File: src/rtl/apb_req_arbiter.sv
// -----------------------------------------------------------------------------
// apb_req_arbiter
//
// Round-robin arbiter that funnels NUM_REQ requesters onto a single APB master.
// The winner's address/direction/write data are latched when it is granted and
// held until the transfer completes (PSEL & PENABLE & PREADY seen in BUSY).
// The completed transfer's read data and error are captured and held until the
// next completion.
//
// Optional feature: define APB_ARB_TIMEOUT_EN to add a BUSY watchdog. After
// TIMEOUT_CYCLES cycles in BUSY without completion, the transfer is closed with
// done pulsed, req_slverr=1 and req_rdata=0.
//
// Ports
//   PCLK, PRESETn        clock, asynchronous active-low reset
//   req/req_addr/req_wr/req_wdata   per-requester request and transfer fields
//   gnt, done            one-hot grant (held) and one-cycle completion pulse
//   req_rdata, req_slverr  result of the last completed transfer
//   busy                 high while a transfer is being issued or in flight
//   start_transfer, addr, wr, wdata   command to the APB master
//   rdata, slverr        response from the APB master
//   PSEL, PENABLE, PREADY   APB bus taps used for completion detection
// -----------------------------------------------------------------------------
module apb_req_arbiter #(
   parameter int ADDR_WIDTH     = 32,
   parameter int DATA_WIDTH     = 32,
   parameter int NUM_REQ        = 4,
   parameter int TIMEOUT_CYCLES = 64
) (
   input  logic                          PCLK,
   input  logic                          PRESETn,
   input  logic [NUM_REQ-1:0]            req,
   input  logic [NUM_REQ*ADDR_WIDTH-1:0] req_addr,
   input  logic [NUM_REQ-1:0]            req_wr,
   input  logic [NUM_REQ*DATA_WIDTH-1:0] req_wdata,
   output logic [NUM_REQ-1:0]            gnt,
   output logic [NUM_REQ-1:0]            done,
   output logic [DATA_WIDTH-1:0]         req_rdata,
   output logic                          req_slverr,
   output logic                          busy,
   output logic                          start_transfer,
   output logic [ADDR_WIDTH-1:0]         addr,
   output logic                          wr,
   output logic [DATA_WIDTH-1:0]         wdata,
   input  logic [DATA_WIDTH-1:0]         rdata,
   input  logic                          slverr,
   input  logic                          PSEL,
   input  logic                          PENABLE,
   input  logic                          PREADY
);

   localparam int IW = $clog2(NUM_REQ);

   if (NUM_REQ < 2 || NUM_REQ > 8 || TIMEOUT_CYCLES < 1) begin : g_bad_param
      $error("apb_req_arbiter: illegal parameter value");
   end

   typedef enum logic [1:0] {IDLE, ISSUE, BUSY} state_t;

   state_t          state_reg;
   logic [IW-1:0]   last_reg;   // index of the most recently completed requester
   logic [IW-1:0]   cur_reg;    // index of the requester currently granted

   // Unpacked views of the packed requester buses
   logic [ADDR_WIDTH-1:0] addr_arr  [NUM_REQ];
   logic [DATA_WIDTH-1:0] wdata_arr [NUM_REQ];

   for (genvar gi = 0; gi < NUM_REQ; gi++) begin : g_unpack
      assign addr_arr[gi]  = req_addr[gi*ADDR_WIDTH +: ADDR_WIDTH];
      assign wdata_arr[gi] = req_wdata[gi*DATA_WIDTH +: DATA_WIDTH];
   end

   // Round-robin search starting just after the last served requester
   logic [IW-1:0] win_next;
   logic          win_valid;
   logic [IW-1:0] idx_w;

   always_comb begin
      win_next  = '0;
      win_valid = 1'b0;
      idx_w     = '0;
      for (int k = 1; k <= NUM_REQ; k++) begin
         idx_w = IW'((int'(last_reg) + k) % NUM_REQ);
         if (!win_valid && req[idx_w]) begin
            win_next  = idx_w;
            win_valid = 1'b1;
         end
      end
   end

   logic apb_done;
   assign apb_done = PSEL & PENABLE & PREADY;

`ifdef APB_ARB_TIMEOUT_EN
   localparam int CW = $clog2(TIMEOUT_CYCLES + 1);
   logic [CW-1:0] tmo_cnt_reg;
`endif

   always_ff @(posedge PCLK or negedge PRESETn) begin
      if (!PRESETn) begin
         state_reg      <= IDLE;
         last_reg       <= IW'(NUM_REQ - 1);
         cur_reg        <= '0;
         gnt            <= '0;
         done           <= '0;
         req_rdata      <= '0;
         req_slverr     <= 1'b0;
         busy           <= 1'b0;
         start_transfer <= 1'b0;
         addr           <= '0;
         wr             <= 1'b0;
         wdata          <= '0;
`ifdef APB_ARB_TIMEOUT_EN
         tmo_cnt_reg    <= '0;
`endif
      end else begin
         // Pulses default low every cycle
         done           <= '0;
         start_transfer <= 1'b0;
         case (state_reg)
            IDLE: begin
               if (win_valid) begin
                  state_reg      <= ISSUE;
                  cur_reg        <= win_next;
                  gnt            <= {{(NUM_REQ-1){1'b0}}, 1'b1} << win_next;
                  addr           <= addr_arr[win_next];
                  wr             <= req_wr[win_next];
                  wdata          <= wdata_arr[win_next];
                  start_transfer <= 1'b1;
                  busy           <= 1'b1;
               end
            end
            ISSUE: begin
               state_reg <= BUSY;
`ifdef APB_ARB_TIMEOUT_EN
               tmo_cnt_reg <= '0;
`endif
            end
            BUSY: begin
               if (apb_done) begin
                  state_reg     <= IDLE;
                  req_rdata     <= rdata;
                  req_slverr    <= slverr;
                  done[cur_reg] <= 1'b1;
                  gnt           <= '0;
                  busy          <= 1'b0;
                  last_reg      <= cur_reg;
               end
`ifdef APB_ARB_TIMEOUT_EN
               else if (tmo_cnt_reg == CW'(TIMEOUT_CYCLES - 1)) begin
                  // Watchdog expiry closes the transfer as an error
                  state_reg     <= IDLE;
                  req_rdata     <= '0;
                  req_slverr    <= 1'b1;
                  done[cur_reg] <= 1'b1;
                  gnt           <= '0;
                  busy          <= 1'b0;
                  last_reg      <= cur_reg;
               end else begin
                  tmo_cnt_reg <= tmo_cnt_reg + 1'b1;
               end
`endif
            end
            default: state_reg <= IDLE;
         endcase
      end
   end

endmodule
File: config.mk
export PLATFORM = ihp-sg13g2
export DESIGN_NAME = apb_req_arbiter
export DESIGN_NICKNAME = d
export VERILOG_FILES = /design/src/rtl/apb_req_arbiter.sv
export SDC_FILE = /design/constraint.sdc
export NUM_CORES = 1
export LEC_CHECK = 0
export ABC_AREA = 1
export BUFFER_PORTS_ARGS = -buffer_cell sg13g2_buf_1
export CORE_MARGIN = 20
export CORE_UTILIZATION = 50
export DETAILED_ROUTE_END_ITERATION = 7
export HOLD_SLACK_MARGIN = 0.15
export PLACE_DENSITY = 0.84
export SETUP_SLACK_MARGIN = 0.05
export SLEW_MARGIN = 25
export SYNTH_ARGS = -nofsm -noshare
export SYNTH_HDL_FRONTEND = slang
export SYNTH_SLANG_ARGS = --single-unit
File: constraint.sdc
create_clock -name PCLK -period 4.7 [get_ports PCLK]
set_clock_uncertainty 0.2 [all_clocks]
set_input_delay 0.47 -clock PCLK [delete_from_list [all_inputs] [get_ports PCLK]]
set_output_delay 0.47 -clock PCLK [all_outputs]
set_load 0.05 [all_outputs]
### After elaboration in Yosys (flattened, before gate mapping)

Cells that the tools add are included.

* register bits: 114
* bits of input ports: 302
* output and inout port bits: 108
* word-level logic and storage cells: 84

* add/subtract/negate cells: 4
* order comparisons: 8
* equality and inequality tests: 4
* shift-type cells: 1
* muxes and demuxes: 39
* bitwise operators: 3
* reduce and logical (&&, ||, !) cells: 13

Operator list (count)
* binary-select mux 32 bit (select 2 bit): 2
* two-way mux 32 bit: 4
* < comparator 2 x 3 -> 1 bit, second input constant: 6
* two-way mux 4 bit: 4
* two-way mux 1 bit: 14
* two-way mux 2 bit: 6
* binary-select mux 1 bit (select 2 bit): 5
* one-hot mux 4 bit (2 select lines): 1
* one-hot mux 2 bit (3 select lines): 1
* AND reduction 2 bit: 3
* adder 2 x 1 -> 2 bit, second input constant: 2
* adder 2 bit, second input constant: 2
* logical AND 1 bit: 4
* != test 2 bit, second input constant: 2
* left shift 1 x 2 -> 4 bit, first input constant: 1
* greater-or-equal comparator 3 bit, second input constant: 1
* logical NOT 1 bit: 3
* NOT 2 -> 3 bit: 1
* AND reduction 3 bit: 1
* AND 1 bit: 2
* demux 1 bit (select 2 bit): 1
* equality test 2 x 1 -> 1 bit, second input constant: 1
* equality test 2 bit, second input constant: 1
* greater-or-equal comparator 2 x 1 -> 1 bit, second input constant: 1
* 3 further kinds: 3

### Logic depth before layout (Yosys ltp)

Gate-level depths: netlist of the first run.

* depth in word-level cells: 17
* mapped depth: 18
* gate-level depth less buffers: 14

### Worst setup path before layout of the first run

OpenSTA, ideal clock, no wires.

* path type: input -> register
* start: input port req[1]
* end: register addr[15]
* library setup time: 0.120 ns
* arrival time: 1.385 ns
* data required time: 4.380 ns
* path slack: 2.995 ns
* stages on the path: 15
* buffers on the path: 3
* cell sequence: nand2_1 -> nand2_1 -> nand2_1 -> nand2_2 -> inv_2 -> nand2_1 -> nand2_2 -> nand2_2 -> buf_8 -> nor2_2 -> buf_8 -> buf_8 -> a21oi_1 -> nor2b_1 -> nor2_1

* cells in the longest elaborated chain, start to end: 16
* elaborated cells between the ends (all ways): 27
* classes of those cells: mux: 19; bitwise: 1; reduce/logical: 7

RTL lines
* start: declaration: RTL line 32 `input logic [NUM_REQ-1:0] req,`
* binary-select mux 1 bit (select 2 bit): RTL line 84 `if (!win_valid && req[idx_w]) begin`
* two-way mux 1 bit (not written as such): RTL line 84
* two-way mux 1 bit: RTL line 84
* logical NOT 1 bit: RTL line 84
* logical AND 1 bit: RTL line 84
* two-way mux 1 bit: RTL line 84
* logical NOT 1 bit: RTL line 84
* logical AND 1 bit: RTL line 84
* two-way mux 1 bit: RTL line 84
* logical NOT 1 bit: RTL line 84
* logical AND 1 bit: RTL line 84
* two-way mux 2 bit: RTL line 84
* NOT 2 -> 3 bit (not written as such): RTL line 126 `addr <= addr_arr[win_next];`
* binary-select mux 32 bit (select 2 bit): RTL line 126
* two-way mux 32 bit (not written as such) (2 in a row): RTL line 126
* end signal: assignment: RTL line 126
* end: declaration: RTL line 42 `output logic [ADDR_WIDTH-1:0] addr,`

Parallel ways exist; a longest one is shown, timed or not. The select of a mux whose other input is x is not followed.
A chain may end at the register's enable or synchronous reset.

### Worst setup path in the final report of the first run

* start: register last_reg[0]
* end: register wr

* cells in the longest elaborated chain, start to end: 15
* elaborated cells between the ends (all ways): 29
* classes of those cells: add/sub: 4; mux: 18; reduce/logical: 7

RTL lines
* start: declaration: RTL line 61 `logic [IW-1:0] last_reg;`
* start signal: assignment: RTL line 102 `last_reg <= IW'(NUM_REQ - 1);`
* start signal: assignment: RTL line 147 `last_reg <= cur_reg;`
* adder 2 x 1 -> 2 bit: RTL line 83 `idx_w = IW'((int'(last_reg) + k) % NUM_REQ);`
* binary-select mux 1 bit (select 2 bit): RTL line 84
* two-way mux 1 bit (not written as such): RTL line 84
* two-way mux 1 bit: RTL line 84
* logical NOT 1 bit: RTL line 84
* logical AND 1 bit: RTL line 84
* two-way mux 1 bit: RTL line 84
* logical NOT 1 bit: RTL line 84
* logical AND 1 bit: RTL line 84
* two-way mux 1 bit: RTL line 84
* logical NOT 1 bit: RTL line 84
* logical AND 1 bit: RTL line 84
* two-way mux 2 bit: RTL line 84
* binary-select mux 1 bit (select 2 bit): RTL line 127 `wr <= req_wr[win_next];`
* two-way mux 1 bit (not written as such): RTL line 127
* end signal: assignment: RTL line 127
* end: declaration: RTL line 43 `output logic wr,`

Parallel ways exist; a longest one is shown, timed or not. The select of a mux whose other input is x is not followed.

==> results of run 1 <==
-- critical path: cells and delay by family, from the launching register on --
| family | cells | cell delay, ps |
|---|---|---|
| DFF | 1 | 310 |
| and+or+nand+nor | 6 | 870 |
| buffers and inverters | 7 | 1380 |
| AOI/OAI and AO/OA | 1 | 70 |
-- logic make-up (layout without fill, tap and decap cells) --
| logic type | Yosys count | after routing | synth area share, % |
|---|---|---|---|
| AOI/OAI and AO/OA | 48 | 48 | 3.51 |
| buffers and inverters | 82 | 712 | 7.91 |
| muxes | 33 | 33 | 4.74 |
| DFF | 114 | 114 | 44.2 |
| and+or+nand+nor | 588 | 588 | 39.4 |
| xor gates and xnor gates | 2 | 2 | 0.230 |
-- layer usage --
layer	global-route usage, %	share of wire, %	wire (um)
Metal2	38.7	50	23300
Metal3	23.0	42	19600
Metal4	1.76	7.1	3270
Metal5	0	0.022	10
-- metrics by stage --
stage	instances	hold WS [ps]	area, um2	utilization, %	setup WS (ps)
2_1_floorplan	867	32.1	12600	-	2990
3_3_place_gp	1322	37.7	15500	63.2	2000
3_5_place_dp	1322	53.3	15500	63.2	1960
4_1_cts	1496	151	18900	77.0	1970
5_1_grt	1497	169	18900	77.1	1520
6_report	1497	147	18900	77.1	1720
-- how the worst max path moves through the flow --
stage,start,depth (start not counted),to,slack (ps)
5_1_grt,last_reg[0],14,wr,1520
3_3_place_gp,req[3],14,wr,2000
4_1_cts,last_reg[0],14,wr,1970
3_5_place_dp,req[3],14,wr,1960
2_1_floorplan,req[1],15,addr[15],2990
6_report,last_reg[0],14,wr,1720
-- cell usage in the layout, fill, tap and decap left out, types with 2 or more instances in the layout --
| cell | n |
|---|---|
| a21o_1 | 2 |
| a21oi_1 | 38 |
| buf_1 | 520 |
| buf_16 | 16 |
| buf_8 | 33 |
| dfrbpq_1 | 114 |
| dlygate4sd3_1 | 112 |
| inv_1 | 28 |
| mux2_1 | 33 |
| nand2_1 | 105 |
| nand2_2 | 6 |
| nand2b_1 | 29 |
| nand3_1 | 199 |
| nor2_1 | 113 |
| nor2_2 | 6 |
| nor2b_1 | 122 |
| nor3_1 | 5 |
| o21ai_1 | 8 |
-- area by class of cell --
type / count / area [um2] / share of cell area [%]
clock buffers: 49 / 1500 / 7.95
multi-input cells: 671 / 6040 / 31.9
flip-flops and latches: 114 / 5580 / 29.5
clock inverters: 14 / 76.2 / 0.403
repair buffers: 632 / 5600 / 29.6
inverters: 17 / 112 / 0.595
==> out/qor.yml, run 1 <==
yosysTopAreaCell: "dfrbpq_1"
netlist_area_mm2: 0.0126
nNetsFinal: 1787
vias: 8839
hold_viol: 0
placementRows: 41
cts_setup_buffers: 0
synth_top_area_share_pct: 44.2
grt_pass1_wl_mm: 67.8
ios: 410
synthTopCellsByArea: "dfrbpq_1, nand3_1, nor2b_1"
violations: "max-fanout violations"
slew_headroom_pct: 75.9
first_iter_violations: 707
ant_nets: 0
rsz0062_at_grt: "no"
cts_tree: "done"
place_congestion: 0.635
synth_seq_area_share_pct: 44.2
syn_avg_cell_area_um2: 14.6
drv_fanout: 1
critPathArrivalTime_ps: 3010
ys_types: 27
top_regs: "addr (32), req_rdata (32), wdata (32)"
grtUsageTotal_pct: 15.3
core_area_mm2: 0.0245
ys_ff_latch: 114
diodes: 0
grt_pass1_vias: 8957
reg2reg_to: "wr"
cts-hold-fix-buffers: 111
fill_cells: 996
drcViolationCount: 0
avgViaCountPerCell: 5.90
setup.worst_path.start_class: "register"
min_path_cells: 2
dieArea_mm2: 0.0396
drv_cap: 0
finalSetupTns_ps: 0
htreeDepth: 5
cpPeakStageDelay_ps: 470
r2r-start: "last_reg[0]"
slowest_stage: "nor3_1"
cts_made_buffers: 49
r2r_setup_slack_ps: 1720
max_freq_ghz: 0.336
setup_viol: 0
drive_gt1_share_pct: 4.34
port_buffers: 409
status: "finished with violations"
cts-root-buf: "buf_8"
cp_common_cell: "buf_1"
hp-start: "addr[30]"
synthCells: 867
dp_hpwl_mm: 31.0
path_clk_slew_ps: 20
antenna_found_initial: 0
start_util_pct: 51.4
slew_violations: 0
drtPass1Iterations: 4
clock_path_buffers: 3
cp-end-kind: "register"
grt_max_degree: 17
ys.flop_type: "dfrbpq_1"
syn_to_final_growth_pct: 49.9
cts_resized: 0
grt_remaining_overflow: 0
wl_per_cell_um: 30.9
tightest_slew_ps: 603
crit_type: "register to register"
crit_chain: "buf_1 > nand2_1 > inv_1 > nor2_2 > nand2_1 > nor2_1 > nor3_1 > buf_1 > buf_1 > buf_1 > buf_1 > buf_1 > nor2_1 > a21oi_1"
ff2ff_path_depth: 14
fin_crit_sh_pct: 63.4
taps: 0
synth.most_common_cell: "nand3_1"
routed_wl_mm: 46.3
syn-num-nets: 1169
hold_path_class: "register to register"
fp.dieH_um: 199
ys_warn_count: 1
clk_latency_ps: 360
die_w_um: 199
fin_crit_ps: 2980
cts_sinks: 114
critical_path.max_fanout: 8
critPathRequiredTime_ps: 4730
holdPathEnd: "addr[30]"
synthTopCellsByCount: "nand3_1, nor2b_1, dfrbpq_1"
Power of run 1 is not shown: default switching activity piles up to over one toggle a cycle in this logic, so the estimate is an artifact.
==> run 2: changes to the inputs <==
- CORE_UTILIZATION: 50 -> 43
- PLACE_DENSITY: 0.84 -> 0.77
- clock period: 4.7 -> 2.4 ns (I/O delays scaled with it)
==> out/qor.yml, run 2 (synthesis gave the netlist of run 1 again) <==
ios: 410  # unchanged
vias: 10944  # was 8839
cts_tree: "done"  # unchanged
antenna_found_initial: 0  # unchanged
status: "finished with violations"  # unchanged
layout_commonest_cell: "buf_1"  # unchanged
tightest_slew_ps: 341  # was 603 ps
diodes: 0  # unchanged
pre_cts_ws_ps: 217  # was 1960 ps
first_iter_violations: 1109  # was 707
fin_crit_sh_pct: 95.3  # was 63.4%
use_metal2_pct: 39.9  # was 38.7%
use_metal4_pct: 5.32  # was 1.76%
fp.dieH_um: 211  # was 199 um
grt_pass1_wl_mm: 78.1  # was 67.8 mm
drv_fanout: 1  # unchanged
hold_path_class: "register to register"  # unchanged
start_util_pct: 44.4  # was 51.4%
setup_viol: 0  # unchanged
drive_gt1_share_pct: 5.07  # was 4.34%
port_buffers: 409  # unchanged
die_w_um: 211  # was 199 um
grt_pass1_vias: 9873  # was 8957
violations: "max-fanout violations"  # unchanged
dp_hpwl_mm: 31.7  # was 31.0 mm
multi_input_area_mm2: 0.00604  # about the same
finalSetupTns_ps: 0  # unchanged
max_freq_ghz: 0.437  # was 0.336 GHz
crit_type: "register to register"  # unchanged
drv_cap: 0  # unchanged
hold_viol: 0  # unchanged
top_regs: "addr (32), req_rdata (32), wdata (32)"  # unchanged
fill_cells: 966  # was 996
dp_cells: 1331  # was 1322
startpoint: "last_reg[0]"  # unchanged
core_area_mm2: 0.0284  # was 0.0245 mm2
instances_no_fill: 1756  # was 1497
routed_wl_mm: 61.7  # was 46.3 mm
grtUsageTotal_pct: 15.8  # was 15.3%
setup.worst_path.start_class: "register"  # unchanged
nNetsFinal: 2046  # was 1787
hp-start: "wdata[24]"  # was addr[30]
critical_path.max_fanout: 8  # unchanged
p_leak_nw: 613
cts_sinks: 114  # unchanged
ir_drop_uv: 16700
syn_to_final_growth_pct: 82.8  # was 49.9%
drtPass1Iterations: 5  # was 4
placementRows: 44  # was 41
clk_latency_ps: 360  # about the same
avgViaCountPerCell: 6.23  # was 5.90
drcViolationCount: 0  # unchanged
layout_setup_ws_ps: 113  # was 1720 ps
clock_path_buffers: 3  # unchanged
top_usage_layer: "Metal2"  # unchanged
slew_violations: 0  # unchanged
slew_headroom_pct: 86.4  # was 75.9%
metal3_usage_pct: 21.0  # was 23.0%
place_congestion: 0.629  # was 0.635
cts_made_buffers: 49  # unchanged
taps: 0  # unchanged
dieArea_mm2: 0.0447  # was 0.0396 mm2
seqCellArea_mm2: 0.00559  # was 0.00558 mm2
r2r-start: "last_reg[0]"  # unchanged
power_density_mw_per_mm2: 703
critPathRequiredTime_ps: 2440  # was 4730 ps
ant_nets: 0  # unchanged
path_clk_slew_ps: 30  # was 20 ps
cp-end-kind: "register"  # unchanged
cts-root-buf: "buf_8"  # unchanged
critPathArrivalTime_ps: 2330  # was 3010 ps
layout_common_cells: "buf_1, dlygate4sd3_1, nand3_1"  # was buf_1, nand3_1, nor2b_1
rsz0062_at_grt: "no"  # unchanged
htreeDepth: 5  # unchanged
grt_max_degree: 17  # unchanged
fin_crit_ps: 2290  # was 2980 ps
wl_per_cell_um: 35.2  # was 30.9 um
grt_remaining_overflow: 0  # unchanged
==> run 2: changes by cell type in the layout (fill, tap and decap cells not counted), sizes merged <==
| cell | before | now |
|---|---|---|
| dlygate4sd3 | 112 | 356 |
| buf | 569 | 584 |
==> run 2: path summary, 6_finish.rpt <==
kind                       slack, ps  depth (start not counted)       endpoint
max                              110                         15      wdata[16]
min                              120                          2      wdata[24]
max reg2reg                      110                         15      wdata[16]
min reg2reg                      120                          2      wdata[24]
max in group asynchronous        730                          5       wdata[1]
min in group asynchronous        420                          2  req_rdata[30]
==> run 2: critical path, stage by stage (launching register included) <==
cell and delay [ps]:
dfrbpq_2 230, buf_2 130, nand2_1 50, nand2_1 100
nand2_1 100, nand2_2 80, nand2_2 40, nand3_1 100
nand2_2 110, buf_2 170, buf_1 200, buf_1 210
nand3_1 170, nand3_1 120, nor2b_1 70, nor2_1 80
==> run 2: report_power, final <==
part	switching, mW	total (mW)	internal [mW]
logic	5.78	9.08	3.30
registers	0.355	4.28	3.92
clock network	0.866	2.86	1.99
==> run 2: per-stage QoR <==
step	hold slack, ps	utilization [%]	power [mW]	instance area [um2]
2_1_floorplan	32.1	-	10.1	12600
3_3_place_gp	37.8	55.0	11.4	15600
3_5_place_dp	43.6	55.0	11.6	15600
4_1_cts	-23.6	76.6	15.0	21800
5_1_grt	155	81.2	17.0	23100
6_report	123	81.2	16.2	23100
==> run 2: routing by layer <==
layer	wire, um	part of all wire [%]
Metal5	113	0.18
Metal4	10600	17
Metal3	22700	37
Metal2	28300	46
==> run 2: area by class of cell <==
class	count	share of cell area [%]
Clock buffer	49	6.52
Clock inverter	14	0.330
Inverter	17	0.487
Multi-Input combinational cell	671	26.2
Sequential cell	114	24.2
Timing Repair Buffer	891	42.3
==> run 2: what timing repair did <==
| item | in CTS | in global routing |
|---|---|---|
| setup endpoints to repair | 0 | 34 |
| hold buffers | 280 | 76 |
| setup buffers | 0 | 6 |
| gates resized for setup | 0 | 8 |
| hold endpoints to repair | 112 | 60 |
(Power assumes the default switching activity.)
==> run 3: changes to the inputs <==
- GPL_TIMING_DRIVEN: unset -> 0
- PLACE_DENSITY: 0.77 -> 0.83
==> out/qor.yml, run 3 (synthesis gave the netlist of run 1 again) <==
status: "finished with violations"  # unchanged
violations: "max-fanout violations"  # unchanged
antenna_found_initial: 0  # unchanged
crit_type: "input pin to register"  # was register to register
hold_viol: 0  # unchanged
taps: 0  # unchanged
avgViaCountPerCell: 6.63  # was 6.23
fin_crit_sh_pct: 95.9  # was 95.3%
die_w_um: 211  # unchanged
top_regs: "addr (32), req_rdata (32), wdata (32)"  # unchanged
layout_common_cells: "buf_1, dlygate4sd3_1, nand3_1"  # unchanged
hold_path_class: "register to register"  # unchanged
fin_crit_ps: 2300  # was 2290 ps
reg2reg_to: "wdata[10]"  # was wdata[16]
nNetsFinal: 2057  # was 2046
dr_wl_metal3_mm: 26.6  # was 22.7 mm
r2r_setup_slack_ps: 120  # was 110 ps
place_congestion: 0.627  # was 0.629
setup_viol: 0  # unchanged
critical_path.max_fanout: 8  # unchanged
dp_hpwl_mm: 37.5  # was 31.7 mm
crit_path_end: "req_rdata[14]"  # was wdata[16]
syn_to_final_growth_pct: 86.4  # was 82.8%
layout_commonest_cell: "buf_1"  # unchanged
drv_cap: 0  # unchanged
cts_tree: "done"  # unchanged
placementRows: 44  # unchanged
slew_violations: 0  # unchanged
path_clk_slew_ps: 30  # about the same
diodes: 0  # unchanged
core_area_mm2: 0.0284  # unchanged
grtUsageTotal_pct: 18.3  # was 15.8%
htreeDepth: 5  # unchanged
routed_wl_mm: 70.6  # was 61.7 mm
max_freq_ghz: 0.435  # was 0.437 GHz
tightest_slew_ps: 316  # was 341 ps
fp.dieH_um: 211  # unchanged
first_iter_violations: 1158  # was 1109
drv_fanout: 1  # unchanged
grt_remaining_overflow: 0  # unchanged
r2r-start: "last_reg[0]"  # unchanged
ff2ff_path_depth: 15  # unchanged
ant_nets: 0  # unchanged
setup.worst_path.start_class: "input pin"  # was register
grt_pass1_wl_mm: 88.6  # was 78.1 mm
finalSetupTns_ps: 0  # unchanged
vias: 11711  # was 10944
wl_per_cell_um: 40.0  # was 35.2 um
cp-end-kind: "register"  # unchanged
grt_max_degree: 17  # unchanged
clk_latency_ps: 370  # was 360 ps
drive_gt1_share_pct: 7.98  # was 5.07%
critPathRequiredTime_ps: 2450  # was 2440 ps
cts-root-buf: "buf_8"  # unchanged
drcViolationCount: 0  # unchanged
wl_metal4_mm: 14.3  # was 10.6 mm
grt_pass1_vias: 10546  # was 9873
startpoint: "PREADY"  # was last_reg[0]
start_util_pct: 44.4  # unchanged
metal2_length_mm: 29.2  # was 28.3 mm
drtPass1Iterations: 5  # unchanged
cts_made_buffers: 49  # unchanged
port_buffers: 409  # unchanged
ios: 410  # unchanged
holdWs_ps: 124  # was 123 ps
dieArea_mm2: 0.0447  # unchanged
slew_headroom_pct: 87.4  # was 86.4%
critPathArrivalTime_ps: 2350  # was 2330 ps
clock_path_buffers: 3  # unchanged
cts_sinks: 114  # unchanged
-- run 3: cell types whose count changed in the layout (fill, tap and decap cells not counted), sizes merged --
cell	delta
buf	+24
dlygate4sd3	-13
-- run 3: how the worst min path moves through the flow --
stage,start,to,depth (start not counted)
final,wdata[5],wdata[5],2
after global routing,wdata[5],wdata[5],2
after CTS,req_wdata[57],wdata[25],5
after detailed placement,cur_reg[1],done[0],1
after global placement,cur_reg[1],done[0],1
after floorplan,cur_reg[1],done[0],1
-- run 3: metal layers --
metal	GRT usage [%]	vias up	share of wire, %
Metal3	25.4	1413	38
Metal2	43.5	5452	41
Metal1	-	4740	-
Metal4	7.23	106	20
Metal5	0	-	0.77
-- run 3: through the flow --
step	cell area, um2	setup slack, ps	util (%)	instances
6_report	23500	99.2	82.8	1767
3_5_place_dp	16200	-195	57.0	1358
4_1_cts	22400	51.8	79.0	1706
3_3_place_gp	15600	-1020	54.9	1276
5_1_grt	23500	-27.7	82.8	1767
2_1_floorplan	12600	863	-	867
-- run 3: area by class of cell --
class                           instances  area, um2
Timing Repair Buffer                  837       9320
Multi-Input combinational cell        671       6050
Buffer                                 65        885
Clock buffer                           49       1500
Sequential cell                       114       5590
Inverter                               17        112
Fill cell                             911       4890
Clock inverter                         14       76.2
-- run 3: timing repair --
action | CTS | global route
hold endpoints to repair | 110 | 52
resized for setup | 12 | 32
setup endpoints to repair | 65 | 64
pin swaps | 0 | 7
setup buffers | 0 | 3
hold buffers | 285 | 58
-- run 3: critical path: stages --
cell	delay, ps
dlygate4sd3_1	360
buf_1	80
and3_1	90
nand2_1	50
buf_1	90
buf_1	230
buf_1	200
buf_1	300
mux2_1	260
dlygate4sd3_1	430
Power of run 3 is left out for the same reason.
